$ cat src/rtl/lfsr_seg_sampler.sv
// lfsr_seg_sampler
// Samples a 4-bit LFSR state at a slow prescaled rate and shows it as a hex
// glyph on a 7-segment display. It also measures the LFSR sequence period in
// valid steps, so the selected feedback mode can be confirmed as maximal length.
module lfsr_seg_sampler #(
  parameter int unsigned PRESCALE = 1000000,  // clk cycles per display sample, 2..2^24
  parameter int unsigned CNT_W    = 5,        // period counter width
  parameter bit          SEG_INV  = 1'b0      // 1 = active-low segment outputs
) (
  input  logic             clk,
  input  logic             rst_n,
  input  logic [3:0]       lfsr_in,
  input  logic             lfsr_valid,
  input  logic             hold,
  input  logic             measure,
  output logic [6:0]       seg,
  output logic             dp,
  output logic             sample_tick,
  output logic [CNT_W-1:0] period,
  output logic             period_done,
  output logic             period_timeout
);

  // Prescaler sized to hold 0..PRESCALE-1; PRESCALE=2^24 still fits in 24 bits.
  localparam int unsigned PRESC_W = (PRESCALE > 1) ? $clog2(PRESCALE) : 1;
  localparam logic [PRESC_W-1:0] PRESC_LAST = PRESC_W'(PRESCALE - 1);

  // Counter saturation: a run that reaches all-ones steps without a repeat
  // is reported as a timeout.
  localparam logic [CNT_W-1:0] CNT_SAT     = '1;
  localparam logic [CNT_W-1:0] CNT_PRE_SAT = CNT_SAT - CNT_W'(1);

  typedef enum logic [1:0] {
    ST_IDLE  = 2'd0,
    ST_COUNT = 2'd1,
    ST_DONE  = 2'd2
  } state_e;

  // ---------------------------------------------------------------------------
  // Prescaler and sample tick
  // ---------------------------------------------------------------------------
  logic [PRESC_W-1:0] presc_q;
  logic               tick_q;
  logic               presc_last;

  assign presc_last = (presc_q == PRESC_LAST);

  // Free-running prescaler; the tick is the registered wrap indication.
  always_ff @(posedge clk) begin
    if (!rst_n) begin
      presc_q <= '0;
      tick_q  <= 1'b0;
    end else begin
      tick_q  <= presc_last;
      presc_q <= presc_last ? '0 : presc_q + PRESC_W'(1);
    end
  end

  assign sample_tick = tick_q;

  // ---------------------------------------------------------------------------
  // Display register and decimal point
  // ---------------------------------------------------------------------------
  logic [3:0] disp_q;
  logic       dp_q;

  // Capture the LFSR value on the same edge that raises the tick, unless frozen.
  always_ff @(posedge clk) begin
    if (!rst_n) begin
      disp_q <= 4'h0;
      dp_q   <= 1'b0;
    end else begin
      dp_q <= hold;
      if (presc_last && !hold) begin
        disp_q <= lfsr_in;
      end
    end
  end

  assign dp = dp_q;

  // ---------------------------------------------------------------------------
  // Hex to 7-segment decode, bit order {g,f,e,d,c,b,a}
  // ---------------------------------------------------------------------------
  logic [6:0] glyph;

  // Standard hex glyphs; lower-case b and d keep them distinct from 8 and 0.
  always_comb begin
    glyph = 7'h3F;
    case (disp_q)
      4'h0: glyph = 7'h3F;
      4'h1: glyph = 7'h06;
      4'h2: glyph = 7'h5B;
      4'h3: glyph = 7'h4F;
      4'h4: glyph = 7'h66;
      4'h5: glyph = 7'h6D;
      4'h6: glyph = 7'h7D;
      4'h7: glyph = 7'h07;
      4'h8: glyph = 7'h7F;
      4'h9: glyph = 7'h6F;
      4'hA: glyph = 7'h77;
      4'hB: glyph = 7'h7C;
      4'hC: glyph = 7'h39;
      4'hD: glyph = 7'h5E;
      4'hE: glyph = 7'h79;
      4'hF: glyph = 7'h71;
      default: glyph = 7'h3F;
    endcase
  end

  assign seg = glyph ^ {7{SEG_INV}};

  // ---------------------------------------------------------------------------
  // Period measurement FSM
  // ---------------------------------------------------------------------------
  state_e             state_q, state_d;
  logic [3:0]         ref_q, ref_d;
  logic [CNT_W-1:0]   cnt_q, cnt_d;
  logic [CNT_W-1:0]   period_q, period_d;
  logic               timeout_q, timeout_d;
  logic               done_q, done_d;
  logic               start;
  logic [CNT_W-1:0]   cnt_inc;

  assign start   = measure && lfsr_valid;
  assign cnt_inc = cnt_q + CNT_W'(1);

  // State and measurement registers; reset abandons any run without a pulse.
  always_ff @(posedge clk) begin
    if (!rst_n) begin
      state_q   <= ST_IDLE;
      ref_q     <= 4'h0;
      cnt_q     <= '0;
      period_q  <= '0;
      timeout_q <= 1'b0;
      done_q    <= 1'b0;
    end else begin
      state_q   <= state_d;
      ref_q     <= ref_d;
      cnt_q     <= cnt_d;
      period_q  <= period_d;
      timeout_q <= timeout_d;
      done_q    <= done_d;
    end
  end

  // Next state: compare each valid step against the captured reference only.
  always_comb begin
    state_d   = state_q;
    ref_d     = ref_q;
    cnt_d     = cnt_q;
    period_d  = period_q;
    timeout_d = timeout_q;
    done_d    = 1'b0;
    case (state_q)
      ST_IDLE, ST_DONE: begin
        // A new capture leaves the previous result visible until it completes.
        if (start) begin
          state_d = ST_COUNT;
          ref_d   = lfsr_in;
          cnt_d   = '0;
        end
      end
      ST_COUNT: begin
        if (lfsr_valid) begin
          if (lfsr_in == ref_q) begin
            period_d  = cnt_inc;
            timeout_d = 1'b0;
            done_d    = 1'b1;
            state_d   = ST_DONE;
          end else if (cnt_q == CNT_PRE_SAT) begin
            period_d  = CNT_SAT;
            timeout_d = 1'b1;
            done_d    = 1'b1;
            state_d   = ST_DONE;
          end else begin
            cnt_d = cnt_inc;
          end
        end
      end
      default: begin
        state_d = ST_IDLE;
      end
    endcase
  end

  assign period         = period_q;
  assign period_done    = done_q;
  assign period_timeout = timeout_q;

endmodule

$ cat config.mk
export PLATFORM = ihp-sg13g2
export DESIGN_NAME = lfsr_seg_sampler
export DESIGN_NICKNAME = d
export VERILOG_FILES = /design/src/rtl/lfsr_seg_sampler.sv
export SDC_FILE = /design/constraint.sdc
export NUM_CORES = 1
export LEC_CHECK = 0
export ABC_AREA = 0
export BUFFER_PORTS_ARGS = -buffer_cell sg13g2_buf_2
export CAP_MARGIN = 25
export CORE_MARGIN = 22
export CORE_UTILIZATION = 53
export DETAILED_ROUTE_END_ITERATION = 7
export PLACE_DENSITY = 0.77
export SYNTH_ARGS = -nofsm -noshare
export SYNTH_HDL_FRONTEND = slang
export SYNTH_SLANG_ARGS = --single-unit
export TNS_END_PERCENT = 100
$ cat constraint.sdc
create_clock -name clk -period 1.6 [get_ports clk]
set_clock_uncertainty 0.15 [all_clocks]
set_input_delay 0.24 -clock clk [delete_from_list [all_inputs] [get_ports clk]]
set_output_delay 0.24 -clock clk [all_outputs]
set_load 0.02 [all_outputs]
==> results of run 1 <==
-- worst max-delay path by stage --
stage	start	end	slack (ns)	cells past startpoint
after detailed placement	presc_q[11]	seg[5]	0.03	8
after CTS	presc_q[11]	seg[5]	0.01	8
after global routing	presc_q[9]	seg[6]	-0.02	9
after floorplan	presc_q[10]	seg[6]	-0.005	6
after global placement	presc_q[11]	seg[5]	0.08	8
final	presc_q[6]	seg[5]	0.07	8
-- metrics by stage --
step / power (W) / setup TNS [ns] / instances / utilization [%] / area (um2)
2_1_floorplan: 0.001821 / -0.004860 / 356 / - / 5407
3_3_place_gp: 0.001856 / 0 / 398 / 62.62 / 5766
3_5_place_dp: 0.001858 / 0 / 398 / 62.62 / 5766
4_1_cts: 0.002347 / 0 / 412 / 64.34 / 5924
5_1_grt: 0.002402 / -0.02773 / 415 / 64.83 / 5969
6_report: 0.002326 / 0 / 415 / 64.83 / 5969
-- kinds of logic after synthesis --
kind of cell / Yosys count / synth area share [%]
AND/OR/NAND/NOR: 153 / 27.48
flip-flops: 51 / 49.53
AO/OA/AOI/OAI: 43 / 8.055
XOR/XNOR: 28 / 8.058
buffers and inverters: 19 / 2.590
multiplexers: 11 / 4.137
other: 1 / 0.1439
-- what timing repair did --
action,4_1_cts,5_1_grt
gates resized for setup,0,10
setup buffers,0,3
setup endpoints to repair,0,7
-- cell type report --
| class | instances | area (um2) |
|---|---|---|
| clock buffer | 9 | 130.6 |
| clock inverter | 5 | 27.22 |
| fill | 499 | 3239 |
| inverter | 6 | 34.47 |
| multi-input combinational | 235 | 2413 |
| sequential | 51 | 2506 |
| tie | 51 | 370.1 |
| timing repair buffer | 58 | 488.1 |
-- worst min-delay path, stage by stage --
cell,delay [ns]
buf_2,0.07
nand2_1,0.03
a21oi_1,0.05
-- layer usage --
layer | wire length [um] | part of all wire [%] | vias up
Metal5 | 0 | 0 | -
Metal4 | 308 | 3.8 | 0
Metal3 | 3406 | 42 | 57
Metal2 | 4426 | 54 | 1012
Metal1 | - | - | 1244
-- report_power, final --
group	switching, W	internal (W)
Sequential	0.0000101	0.00172
Combinational	0.0000727	0.0000394
Clock	0.000271	0.000217
-- flip-flops by register name (all words and copies together) (netlist names) --
name            count
cnt_q               5
disp_q              4
dp                  1
period              5
period_done         1
period_timeout      1
presc_q            20
ref_q               4
sample_tick         1
seg                 7
state_q             2
-- cell usage after synthesis --
master	n	area [um2]
buf_1	12	87.09
o21ai_1	20	181.4
and2_1	10	90.72
nor2_1	45	326.6
nor4_2	4	87.09
nor3_1	3	27.22
nand3b_1	3	38.10
or4_1	1	14.52
and4_1	4	58.06
inv_1	5	27.22
mux2_1	6	108.9
a22oi_1	4	43.39
or2_1	1	9.072
nand4_1	13	141.5
nand2b_1	13	117.9
a21o_1	1	12.70
a221oi_1	1	14.52
xor2_1	18	261.3
nand2_2	1	10.89
tiehi	1	7.258
nor3_2	1	16.33
dfrbpq_1	51	2498
nand3_1	15	136.1
inv_2	1	7.258
a21oi_1	17	154.2
mux2_2	5	99.79
nand2_1	26	188.7
buf_2	1	9.072
xnor2_1	10	145.2
and3_1	1	12.70
nor2b_1	11	99.79
nor4_1	1	10.89
==> results.json, run 1 <==
{
  "hpwl_um": 6207,
  "cpPeakStageDelay_ns": 0.20,
  "track_usage_pct": 5.801,
  "grt_pass1_vias": 2331,
  "powerDensity_mw_per_mm2": 389.7,
  "place_ws_ns": 0.03361,
  "hold_depth": 3,
  "r2r_cells": 8,
  "final_common_cell": "tiehi",
  "cts_tree": "built",
  "initial_core_util_pct": 54.78,
  "tap_cells": 0,
  "status": "completed",
  "synthCells": 306,
  "diodes": 0,
  "drc": 0,
  "io_pins": 25,
  "min_from": "lfsr_in[2]",
  "rrSetupSlack_ns": 0.07,
  "timing.rr.end": "seg[5]",
  "cp_slowest_cell": "dfrbpq_2",
  "layout_common_cells": "51 x tiehi, 47 x dfrbpq_1, 44 x nor2_1, 29 x buf_2, 27 x buf_1",
  "arrival_ns": 1.49,
  "drive_above_1_share_pct": 13.98,
  "rows": 25,
  "ant_nets": 0,
  "routed_wl_um": 8140,
  "drv_fanout": 0,
  "synth_seq_area_share_pct": 49.53,
  "worstSetupPathType": "reg2reg",
  "hold_buffers": 0,
  "fin_nets": 421,
  "htreeDepth": 3,
  "crit_top_cell": "nor4_2",
  "slew_headroom_pct": 88.02,
  "grt_antenna_before_repair": 0,
  "grt_pass1_wl_um": 13370,
  "cts_buffers": 9,
  "setup_ws_ns": 0.06982,
  "fp.dieW_um": 141.6,
  "hold_violations": 0,
  "clock_path_buffers": 2,
  "start_kind": "flop",
  "root_buffer": "buf_4",
  "grt_max_degree": 9,
  "crit_chain": "nor4_2 -> nand4_1 -> buf_2 -> nor4_2 -> buf_4 -> mux2_1 -> nor2_1 -> a22oi_1",
  "vias_per_cell": 5.573,
  "yosysUniqueCellTypes": 32,
  "worst_hold_slack_ns": 0.04374,
  "crit_family": "simple AND/OR/NAND/NOR gates",
  "vdd_drop_max_mv": 3.110,
  "r2r-start": "presc_q[6]",
  "grt_use_metal3_pct": 8.520,
  "core_mm2": 0.009208,
  "drt_pass1_iterations": 4,
  "avgSynthCellArea_um2": 16.48,
  "clk_pin_slew_worst_paths_ns": 0.05,
  "grt-ovfl-total": 0,
  "yosysWarnings": 1,
  "dieHeight_um": 141.6,
  "maxSlewViolCount": 0,
  "maxCapViolCount": 0,
  "whs_endpoint": "ref_q[2]",
  "setup_viol": 0,
  "place_congestion": 0.4722,
  "use_metal2_pct": 15.58,
  "critPathMaxFanout": 8,
  "post-route-min-period_ns": 1.530,
  "clk_latency_ns": 0.23,
  "numPortBuffers": 24,
  "rsz0062_at_grt": "yes",
  "syn_area_mm2": 0.005044,
  "synth_seq_cells": 51,
  "tightest_slew_ns": 0.3003,
  "endpoint_kind": "flop",
  "via_count": 2313,
  "crit_buf_inv": 2,
  "clock-sinks": 51,
  "leakagePower_nw": 221.8,
  "fmax_ghz": 0.6535,
  "worst_ep_required_time_ns": 1.56,
  "min_period_over_period_pct": 95.64,
  "drt_iter0_markers": 140,
  "hp-class": "in2reg",
  "syn2layout_area_growth_pct": 18.35,
  "die_area_mm2": 0.02004,
  "grt.busiest_layer": "Metal2",
  "use_metal4_pct": 0,
  "avgRoutedWirePerCell_um": 19.61
}
Note: power is estimated with default switching activity, not from simulation.
==> inputs of run 2 (changes only) <==
Settings changed: BUFFER_PORTS_ARGS -buffer_cell sg13g2_buf_2 to default, CORE_UTILIZATION 53 to 56, DONT_BUFFER_PORTS from default to 1.
==> results.json, run 2 (synthesis results as in run 1) <==
{
  "powerDensity_mw_per_mm2": 395.7,
  "cpPeakStageDelay_ns": 0.20,
  "setup_viol": 0,
  "min_period_over_period_pct": 98.92,
  "io_pins": 25,
  "drc": 0,
  "critPathMaxFanout": 8,
  "clk_latency_ns": 0.24,
  "setup_ws_ns": 0.01725,
  "tightest_slew_ns": 0.2996,
  "via_count": 2247,
  "grt_antenna_before_repair": 0,
  "clock-sinks": 51,
  "fp.dieW_um": 138.9,
  "design_area_mm2": 0.005873,
  "post-route-min-period_ns": 1.583,
  "diodes": 0,
  "arrival_ns": 1.54,
  "dpl-instance-area_mm2": 0.005501,
  "dieHeight_um": 138.9,
  "hold_violations": 0,
  "grt_pass1_wl_um": 12650,
  "placedCellCount": 364,
  "worstSetupPathType": "reg2reg",
  "maxSlewViolCount": 0,
  "cts_tree": "built",
  "r2r_cells": 8,
  "cp_slowest_cell": "dfrbpq_2",
  "endpoint_kind": "flop",
  "numPortBuffers": 0,
  "fin_util_pct": 68.46,
  "rows": 24,
  "hpwl_um": 5843,
  "clk_pin_slew_worst_paths_ns": 0.05,
  "initial_core_util_pct": 58.80,
  "grt_max_degree": 17,
  "stdcell_count": 393,
  "maxCapViolCount": 0,
  "final_common_cell": "tiehi",
  "syn2layout_area_growth_pct": 16.44,
  "cts_buffers": 9,
  "routed_wl_um": 7994,
  "avgRoutedWirePerCell_um": 20.34,
  "hold_depth": 3,
  "fmax_ghz": 0.6318,
  "rsz0062_at_grt": "yes",
  "hp-class": "in2reg",
  "core_mm2": 0.008578,
  "place_ws_ns": 0.003785,
  "drive_above_1_share_pct": 9.415,
  "grt_pass1_vias": 2152,
  "place_congestion": 0.4867,
  "clock_path_buffers": 2,
  "largest_register_ff_count": 20,
  "vdd_drop_max_mv": 3.945,
  "grt-ovfl-total": 0,
  "die_area_mm2": 0.01929,
  "drt_pass1_iterations": 4,
  "worst_ep_required_time_ns": 1.56,
  "ant_nets": 0,
  "drv_fanout": 0,
  "leakagePower_nw": 197.2,
  "tap_cells": 0,
  "start_kind": "flop",
  "htreeDepth": 3,
  "regMostFlops": "presc_q",
  "layout_common_cells": "51 x tiehi, 48 x dfrbpq_1, 41 x nor2_1, 26 x nand2_1",
  "slew_headroom_pct": 88.05,
  "fin_nets": 399,
  "track_usage_pct": 5.818,
  "crit_chain": "nor4_2 -> nand4_1 -> buf_2 -> nor4_2 -> buf_4 -> mux2_1 -> nor2_1 -> a22oi_1",
  "vias_per_cell": 5.718,
  "drt_iter0_markers": 90,
  "crit_top_cell": "nor4_2",
  "fin_setup_tns_ns": 0,
  "status": "completed",
  "root_buffer": "buf_4"
}
==> run 2: changes by cell type in the layout (fill, tap and decap cells not counted), sizes merged <==
cell / previous run / this run
buf: 67 / 38
dlygate4sd3: 0 / 7
==> run 2: report_power, final <==
part	switching, W	internal, W	total, W
sequential	0.0000112	0.00171	0.00173
combinational	0.0000577	0.0000443	0.000102
clock	0.000279	0.000217	0.000496
==> run 2: final timing paths <==
kind	from	end	slack (ns)
hold reg to reg	presc_q[0]	presc_q[0]	0.17
setup / recovery	presc_q[10]	seg[5]	0.02
setup reg to reg	presc_q[10]	seg[5]	0.02
hold / removal	rst_n	cnt_q[2]	0.02
==> run 2: per-stage QoR <==
stage          total power, W  hold WS (ns)
2_1_floorplan        0.001821        0.1309
3_3_place_gp         0.001834        0.1382
3_5_place_dp         0.001835        0.1528
4_1_cts              0.002334       0.01083
5_1_grt              0.002391    -0.0006818
6_report             0.002324       0.01700
==> run 2: timing repair <==
| item | CTS | global route |
|---|---|---|
| resized for setup | 0 | 11 |
| endpoints found under the hold margin | 10 | 0 |
| endpoints found under the setup margin | 1 | 23 |
| setup buffers | 0 | 8 |
| cloned | 0 | 0 |
| pin swaps | 1 | 5 |
| hold buffers | 7 | 0 |
==> run 2: critical path, delay by kind of cell, from the launching register on <==
kind	cells	cell delay, ns
AND/OR/NAND/NOR	4	0.53
buffers and inverters	2	0.30
flip-flops	1	0.20
multiplexers	1	0.19
AO/OA/AOI/OAI	1	0.07
==> run 2: metal layers <==
layer	wire length (um)	track usage (%)	vias up
Metal2	4438	15.95	995
Metal3	3237	8.285	49
Metal4	317	0	0
Metal5	0	0	-
Metal1	-	-	1203
==> run 2: final cells by class <==
| type | instances | area (um2) |
|---|---|---|
| inverters | 6 | 38.10 |
| tie cells | 51 | 370.1 |
| multi-input cells | 235 | 2422 |
| repair buffers | 36 | 381.0 |
| flip-flops and latches | 51 | 2504 |
| fillers | 400 | 2705 |
| clock inverters | 5 | 27.22 |
| clock buffers | 9 | 130.6 |
